**config.mk**
```make
export PLATFORM = ihp-sg13g2
export DESIGN_NAME = bcd_converter
export DESIGN_NICKNAME = d
export VERILOG_FILES = /design/src/rtl/bcd_pkg.sv /design/src/rtl/bcd_add3.sv /design/src/rtl/bcd_converter.sv
export SDC_FILE = /design/constraint.sdc
export NUM_CORES = 1
export LEC_CHECK = 0
export BUFFER_PORTS_ARGS = -buffer_cell sg13g2_buf_2
export CELL_PAD_IN_SITES_DETAIL_PLACEMENT = 0
export CELL_PAD_IN_SITES_GLOBAL_PLACEMENT = 1
export CORE_UTILIZATION = 49
export CTS_CLUSTER_DIAMETER = 60
export CTS_CLUSTER_SIZE = 7
export DETAILED_ROUTE_END_ITERATION = 8
export PLACE_DENSITY = 0.95
export SYNTH_ARGS = -nofsm -noshare
export SYNTH_HDL_FRONTEND = slang
export SYNTH_SLANG_ARGS = --single-unit
```
**constraint.sdc**
```tcl
create_clock -name clk -period 2.3 [get_ports clk]
set_input_delay 0.115 -clock clk [delete_from_list [all_inputs] [get_ports clk]]
set_output_delay 0.115 -clock clk [all_outputs]
set_load 0.02 [all_outputs]
```
**src/rtl/bcd_pkg.sv**
```systemverilog
// Shared types and constants for the binary-to-BCD converter.
package bcd_pkg;

    // Converter control states
    typedef enum logic [1:0] {
        IDLE  = 2'd0,
        SHIFT = 2'd1,
        DONE  = 2'd2
    } state_t;

    localparam int WIDTH_DEF  = 14;
    localparam int DIGITS_DEF = 4;
    localparam int DIGIT_W    = 4;

    // Largest value representable with the given number of BCD digits (10^digits - 1)
    function automatic longint unsigned bcd_max_of(input int digits);
        longint unsigned p;
        p = 64'd1;
        for (int i = 0; i < digits; i++) begin
            p = p * 64'd10;
        end
        return p - 64'd1;
    endfunction

    localparam longint unsigned BCD_MAX = bcd_max_of(DIGITS_DEF);

endpackage

```
**src/rtl/bcd_add3.sv**
```systemverilog
// Double-dabble digit correction: add 3 to a BCD digit that is 5 or more.
module bcd_add3 (
    input  logic [3:0] digit_i,
    output logic [3:0] digit_o
);

    // Correct the digit before the next left shift so it carries properly into decimal
    assign digit_o = (digit_i >= 4'd5) ? (digit_i + 4'd3) : digit_i;

endmodule

```
**src/rtl/bcd_converter.sv**
```systemverilog
// Sequential binary-to-BCD converter (double dabble, one bit per cycle) with
// saturation to all nines, leading-zero blanking mask and a valid/ready result handshake.
module bcd_converter
    import bcd_pkg::*;
#(
    parameter int WIDTH  = WIDTH_DEF,
    parameter int DIGITS = DIGITS_DEF
) (
    input  logic                      clk,
    input  logic                      reset,
    input  logic [WIDTH-1:0]          value,
    input  logic                      value_valid,
    output logic                      value_ready,
    output logic [DIGIT_W*DIGITS-1:0] bcd,
    output logic                      overflow,
    output logic [DIGITS-1:0]         blank_mask,
    output logic                      bcd_valid,
    input  logic                      bcd_ready
);

    localparam int              ACC_W = DIGIT_W * DIGITS;
    localparam int              CNT_W = $clog2(WIDTH + 1);
    localparam longint unsigned MAX_L = bcd_max_of(DIGITS);
    // Only used when the input exceeds MAX_L, which implies MAX_L fits in WIDTH bits
    localparam logic [WIDTH-1:0] MAX_W = WIDTH'(MAX_L);

    state_t             state_q, state_d;
    logic [WIDTH-1:0]   shift_q, shift_d;
    logic [ACC_W-1:0]   acc_q, acc_d;
    logic [CNT_W-1:0]   cnt_q, cnt_d;
    logic               ovf_pend_q, ovf_pend_d;
    logic [ACC_W-1:0]   bcd_q, bcd_d;
    logic               ovf_q, ovf_d;
    logic [DIGITS-1:0]  blank_q, blank_d;
    logic               valid_q, valid_d;

    logic [ACC_W-1:0]   acc_adj;
    logic [ACC_W-1:0]   acc_shift;
    logic [DIGITS-1:0]  blank_next;
    logic               zero_run;
    logic               value_gt;

    // One add-3 corrector per accumulator digit
    generate
        for (genvar gi = 0; gi < DIGITS; gi++) begin : g_digit
            bcd_add3 u_add3 (
                .digit_i (acc_q[gi*DIGIT_W +: DIGIT_W]),
                .digit_o (acc_adj[gi*DIGIT_W +: DIGIT_W])
            );
        end
    endgenerate

    // Corrected digits shifted left, next binary MSB entering digit 0
    assign acc_shift = {acc_adj[ACC_W-2:0], shift_q[WIDTH-1]};

    assign value_gt = (64'(value) > MAX_L);

    // Leading-zero mask of the freshly shifted accumulator; digit 0 is never blanked
    always_comb begin
        blank_next = '0;
        zero_run   = 1'b1;
        for (int i = DIGITS - 1; i >= 1; i--) begin
            zero_run      = zero_run & (acc_shift[i*DIGIT_W +: DIGIT_W] == 4'd0);
            blank_next[i] = zero_run;
        end
    end

    // Next-state and datapath update for the IDLE -> SHIFT -> DONE sequence
    always_comb begin
        state_d    = state_q;
        shift_d    = shift_q;
        acc_d      = acc_q;
        cnt_d      = cnt_q;
        ovf_pend_d = ovf_pend_q;
        bcd_d      = bcd_q;
        ovf_d      = ovf_q;
        blank_d    = blank_q;
        valid_d    = valid_q;
        case (state_q)
            IDLE: begin
                if (value_valid) begin
                    shift_d    = value_gt ? MAX_W : value;
                    acc_d      = '0;
                    ovf_pend_d = value_gt;
                    cnt_d      = CNT_W'(WIDTH);
                    state_d    = SHIFT;
                end
            end
            SHIFT: begin
                shift_d = shift_q << 1;
                acc_d   = acc_shift;
                cnt_d   = cnt_q - 1'b1;
                if (cnt_q == CNT_W'(1)) begin
                    // Last iteration: publish the result on the same edge
                    state_d = DONE;
                    bcd_d   = acc_shift;
                    ovf_d   = ovf_pend_q;
                    blank_d = blank_next;
                    valid_d = 1'b1;
                end
            end
            DONE: begin
                if (bcd_ready) begin
                    valid_d = 1'b0;
                    state_d = IDLE;
                end
            end
            default: begin
                state_d = IDLE;
            end
        endcase
    end

    // State and datapath registers, cleared asynchronously by reset
    always_ff @(posedge clk or posedge reset) begin
        if (reset) begin
            state_q    <= IDLE;
            shift_q    <= '0;
            acc_q      <= '0;
            cnt_q      <= '0;
            ovf_pend_q <= 1'b0;
            bcd_q      <= '0;
            ovf_q      <= 1'b0;
            blank_q    <= '0;
            valid_q    <= 1'b0;
        end else begin
            state_q    <= state_d;
            shift_q    <= shift_d;
            acc_q      <= acc_d;
            cnt_q      <= cnt_d;
            ovf_pend_q <= ovf_pend_d;
            bcd_q      <= bcd_d;
            ovf_q      <= ovf_d;
            blank_q    <= blank_d;
            valid_q    <= valid_d;
        end
    end

    assign value_ready = (state_q == IDLE);
    assign bcd         = bcd_q;
    assign overflow    = ovf_q;
    assign blank_mask  = blank_q;
    assign bcd_valid   = valid_q;

endmodule

```
After elaboration in Yosys (flattened, before gate mapping)
Cells that the tools add are included.

operators by class
  $add $sub $neg = 5
  magnitude comparators = 5
  eq/ne operators = 6
  muxes and demuxes = 18
  bitwise logic cells = 2
  reductions and logical operators = 11

operators with widths
  kind                    number
  $pmux W16 S2            1
  $mux W14                2
  $pmux W14 S2            1
  $ge A4 B3 Y1 const B    4
  $mux W16                1
  $mux W4                 4
  $gt A14 B14 Y1 const B  1
  $add A4 B2 Y4 const B   3
  $logic_not A4 Y1        3
  $pmux W4 S2             1
  $mux W2                 3
  $ne A2 B2 Y1 const B    3
  $pmux W2 S3             1
  $reduce_and A2 Y1       3
  $reduce_and A3 Y1       2
  $eq A4 B1 Y1 const B    1
  $reduce_bool A2 Y1      2
  $sub A4 B1 Y4 const B   1
  $add A3 B2 Y3 const B   1
  $mux W3                 1
  $and A1 B1 Y1           2
  $eq A2 B1 Y1 const B    1
  $eq A2 B2 Y1 const B    1
  $logic_not A2 Y1        1
  other kinds (2)         3

storage, ports and cells
  register bits = 58
  input port bits = 18
  output and inout bits = 23
  word-level logic and storage cells = 56

Logic depth before layout (Yosys ltp)
  depth after elaboration = 5
  depth in mapped cells = 7
  mapped depth without buffers = 5

Cells and area by module
A second synthesis with hierarchy kept.

second synthesis, totals
  cell total of the unflattened synthesis = 274
  area, all modules = 5121.0 um^2

modules (own cells, without submodules)
  module         times used  cells each  area an instance (um^2)  seq. area each (um^2)
  bcd_converter  1           222         4547.8                   2841.4
  bcd_add3       4           13          143.3                    0.0

Worst setup path after synthesis
Ideal clock, no wire load.

  path type = reg2reg
  start = register acc_q[8]
  end = register blank_q[1], in the netlist blank_mask[1]
  setup time = 0.129 ns
  arrival = 0.808 ns
  data required time = 2.171 ns
  slack = 1.363 ns
  stages on the path, launching flop included = 6
  buffers on the path = 0
  period minus slack after synthesis = 0.937 ns
  path through = dfrbpq_1 > o21ai_1 > xor2_1 > and3_2 > nand3_1 > o21ai_1

between the ends
  word-level cells in the longest chain between the ends = 5
  elaborated cells on any way between the ends = 7
  those cells by class = add/sub (1); order compare (1); mux (1); bitwise (2); reduce/logical (2)

ends and longest elaborated chain
  element                                               RTL line              source
  start, declared                                       bcd_converter.sv:29   logic [ACC_W-1:0] acc_q, acc_d;
  start signal, assigned                                bcd_converter.sv:119  acc_q <= '0;
  start signal, assigned                                bcd_converter.sv:129  acc_q <= acc_d;
  $add A4 B2 Y4 / $ge A4 B3 Y1 (equally long branches)  bcd_add3.sv:8         assign digit_o = (digit_i >= 4'd5) ? (digit_i + 4'd3) : digit_i;
  $mux W4 (*)                                           bcd_add3.sv:8
  $logic_not A4 Y1                                      bcd_converter.sv:63   zero_run = zero_run & (acc_shift[i*DIGIT_W +: DIGIT_W] == 4'd0);
  $and A1 B1 Y1 (*) (2 in a row)                        bcd_converter.sv:63
  end signal, assigned                                  bcd_converter.sv:134  blank_q <= blank_d;
  end, declared                                         bcd_converter.sv:34   logic [DIGITS-1:0] blank_q, blank_d;

Every way passes the cells marked *; elsewhere a longest branch is shown, timed or not.
A chain may end at the register's enable or synchronous reset.

Final worst setup path
  start = register state_q[0]
  end = register blank_q[3], in the netlist blank_mask[3]

between the ends
  word-level cells in the longest chain between the ends = 2

ends and longest elaborated chain
  element                             RTL line              source
  start, declared                     bcd_converter.sv:27   state_t state_q, state_d;
  start signal, assigned              bcd_converter.sv:127  state_q <= state_d;
  $eq A2 B1 Y1                        bcd_converter.sv:79   case (state_q)
  $reduce_and A2 Y1 (no source line)  --

Every way passes these cells.

==> flow_summary_export.csv <==
group,metric,value,unit
outcome,status,"complete, but fails checks",
outcome,violations,"max-fanout violations",
route,postRouteAntennaNets,0,
clock_tree,cts_tree,"built",
synthesis,syn-instance-count,301,
route,routed-via-count,2196,
timing,clock.fmax,729,MHz
power,p_sw_frac,0.266,
route,vias_per_cell,5.86,
clock_tree,cts_buffers,17,
timing,fin_crit,1.37,ns
worst_setup_path,worst_setup_path_start_kind,"flip-flop",
worst_setup_path,crit_type,"flip-flop to flip-flop",
floorplanning,die_h,137,um
clock_tree,htreeDepth,4,
worst_setup_path,cp_slowest_cell,"nand4_1",
worst_hold_path,hold_class,"input port to flip-flop",
power,power,3.96,mW
worst_setup_path,cp.required,2.51,ns
clock_tree,clk_pin_slew_worst_paths,0.03,ns
grt,grt_busiest_layer,"Metal2",
finish,syn2layout_area_growth,16.7,%
worst_setup_path,critPathTopFamily,"simple AND/OR/NAND/NOR gates",
finish,fin_cells,375,
power,p_switching,1.05,mW
synthesis,synth_commonest_cells,"58 x dfrbpq_1, 47 x o21ai_1, 45 x nand2_1",
synthesis,synth_top_area_cell,"dfrbpq_1",
grt,grt_pass1_vias,2243,
power,p_int,2.91,mW
grt,antenna_found_initial,0,
power,max-vdd-ir-drop,0.00412,V
grt,grt_max_degree,17,
power,clkPwrFrac,0.207,
place,portBuffers,39,
place,dp_cells,350,
worst_hold_path,whs_path_depth,3,
grt,grt-ovfl-total,0,
worst_setup_path,critPathMaxFanout,8,
synthesis,synth_most_common_cell,"dfrbpq_1",
timing,rsz0062_at_grt,"no",
synthesis,synth_top_area_share,0.559,
power,p_seq_frac,0.539,
worst_setup_path,slowest_delay,0.35,ns
timing,fin_skew,0.00764,ns
clock_tree,cts_sinks,58,
synthesis,syn_area,0.00509,sq mm
grt,grtUsagemetal3,0.108,
worst_setup_path,end_kind,"flip-flop",
worst_setup_path,cp_cell_sequence,"nor2b_2 > nand4_1 > buf_1 > buf_1 > mux2_1",
synthesis,synth_seq_area_share,0.559,
power,p_leak,283,nW
route,firstDrtPassIters,4,
floorplanning,chipWidth,137,um
floorplanning,floorplan.rows,26,
floorplanning,initial_utilization,0.511,
floorplanning,taps,0,
power,cellPowerDensity,667,mW/mm^2
floorplanning,ios,41,
synthesis,syn_nets,319,
route,drt_iter0_markers,135,
timing,post-route-period-util,0.596,
route,routedWlPerCell,22.2,um
synthesis,synth_top_cells_by_area,"dfrbpq_1 56%, o21ai_1 8.4%, nand2_1 6.4%, mux2_1 4.3%, a22oi_1 4.1%",
timing,tns,0,ns
clock_tree,clk_latency,0.33,ns
timing,hold_viol_final,0,
floorplanning,die-area,0.0187,sq mm
worst_setup_path,crit_buf_inv,2,
timing,finalMaxSlewViolations,0,
route,metal2_length,4.33,mm
finish,drive_above_1_share,0.163,
place,gp_congestion,0.506,
grt,use_metal2,0.160,
worst_setup_path,cp.depth,5,
timing,drv_fanout,1,
power,pwr-share-comb,0.254,
timing,setup_viol,0,
grt,grt_pass1_wl,14.0,mm
finish,nNetsFinal,389,
route,wl_metal4,149,um
synthesis,synth.distinct_cells,30,
route,wirelength,8.34,mm
synthesis,synth_flop_cell,"dfrbpq_1",
place,dp_hpwl,6.30,mm
synthesis,ys_ff_latch,58,
job,maxCapViolCount,0,
floorplanning,core,0.00995,sq mm
timing,worst_slew_pin_slew,0.382,ns
clock_tree,cts_buffer_depth,2,
worst_setup_path,rr_worst_depth,5,
route,dr_wl_metal3,3.86,mm
synthesis,syn_area_per_cell,16.9,sq um
finish,antenna-diode-count,0,
synthesis,synth_warnings,1,
route,drc,0,
grt,grt_usage,0.0654,
worst_setup_path,worst_path_most_repeated_cell,"buf_1",
grt,metal4_usage,0,
worst_setup_path,arrival,1.59,ns
timing,slew_headroom,0.848,
clock_tree,cts-root-buf,"buf_4",
[through the flow]
step | worst slack (ns) | cell area, sq um | hold WS, ns | util
floorplan | 0.960 | 5090 | 0.196 | -
global placement | 0.980 | 5480 | 0.273 | 0.550
detailed placement | 0.939 | 5480 | 0.279 | 0.550
CTS | 0.931 | 5930 | 0.0127 | 0.596
global route | 0.821 | 5930 | 0.0209 | 0.596
finish | 0.929 | 5930 | 0.0239 | 0.596
[routing by layer]
| metal | vias up | share of wire |
|---|---|---|
| Metal4 | 0 | 0.018 |
| Metal2 | 962 | 0.52 |
| Metal3 | 24 | 0.46 |
| Metal5 | - | 0 |
| Metal1 | 1210 | - |
[flip-flops by register name, summed over array words and instances (netlist names)]
name,cells
bcd,16
bcd_valid,1
shift_q,14
blank_mask,3
overflow,1
acc_q,16
state_q,2
ovf_pend_q,1
cnt_q,4
[final timing paths]
check                            start            end  slack [ns]
setup / recovery            state_q[0]  blank_mask[3]        0.93
max in group asynchronous        reset  blank_mask[2]        1.59
hold reg to reg                 bcd[5]         bcd[5]        0.28
min in group asynchronous        reset     shift_q[3]        0.12
hold / removal             value_valid     state_q[0]        0.02
setup reg to reg            state_q[0]  blank_mask[3]        0.93
[power by group through the flow]
stage,logic [mW],clock network [mW],registers [mW]
finish,1.01,0.820,2.13
global route,1.14,0.891,2.18
global placement,0.989,0,2.14
detailed placement,1.01,0,2.15
floorplan,0.688,0,2.17
CTS,1.02,0.835,2.14
[area by class of cell]
cell class / instances / area [sq um]
fillers: 533 / 4020
flip-flops and latches: 58 / 2840
multi-input cells: 210 / 2000
repair buffers: 68 / 582
clock buffers: 17 / 392
inverters: 15 / 81.6
clock inverters: 6 / 32.7
tie cells: 1 / 7.26
[kinds of logic after synthesis]
logic type | share of synthesized area
and+or+nand+nor | 0.182
xor gates and xnor gates | 0.0114
buffers and inverters | 0.0471
muxes | 0.0428
AOI/OAI and AO/OA | 0.156
DFF | 0.559
other | 0.00143
[worst min-delay path, cell delays in order]
cell and delay [ns]:
buf_2 0.08, nand2_1 0.07, o21ai_1 0.05
[timing repair]
item                                   in CTS  in global routing
hold buffers                                2                  0
endpoints found under the hold margin       2                  0
gates resized for setup                     0                  0
setup buffers                               0                  0
[cells in the final DEF (no fill, tap or decap), types with 16 or more instances in the layout]
cell type / count
dfrbpq_1: 58
buf_1: 27
inv_1: 21
nand2_1: 45
buf_8: 16
a21oi_1: 18
nor2_1: 20
o21ai_1: 47
buf_2: 39
a22oi_1: 19
Note: power is estimated with default switching activity, not from simulation.
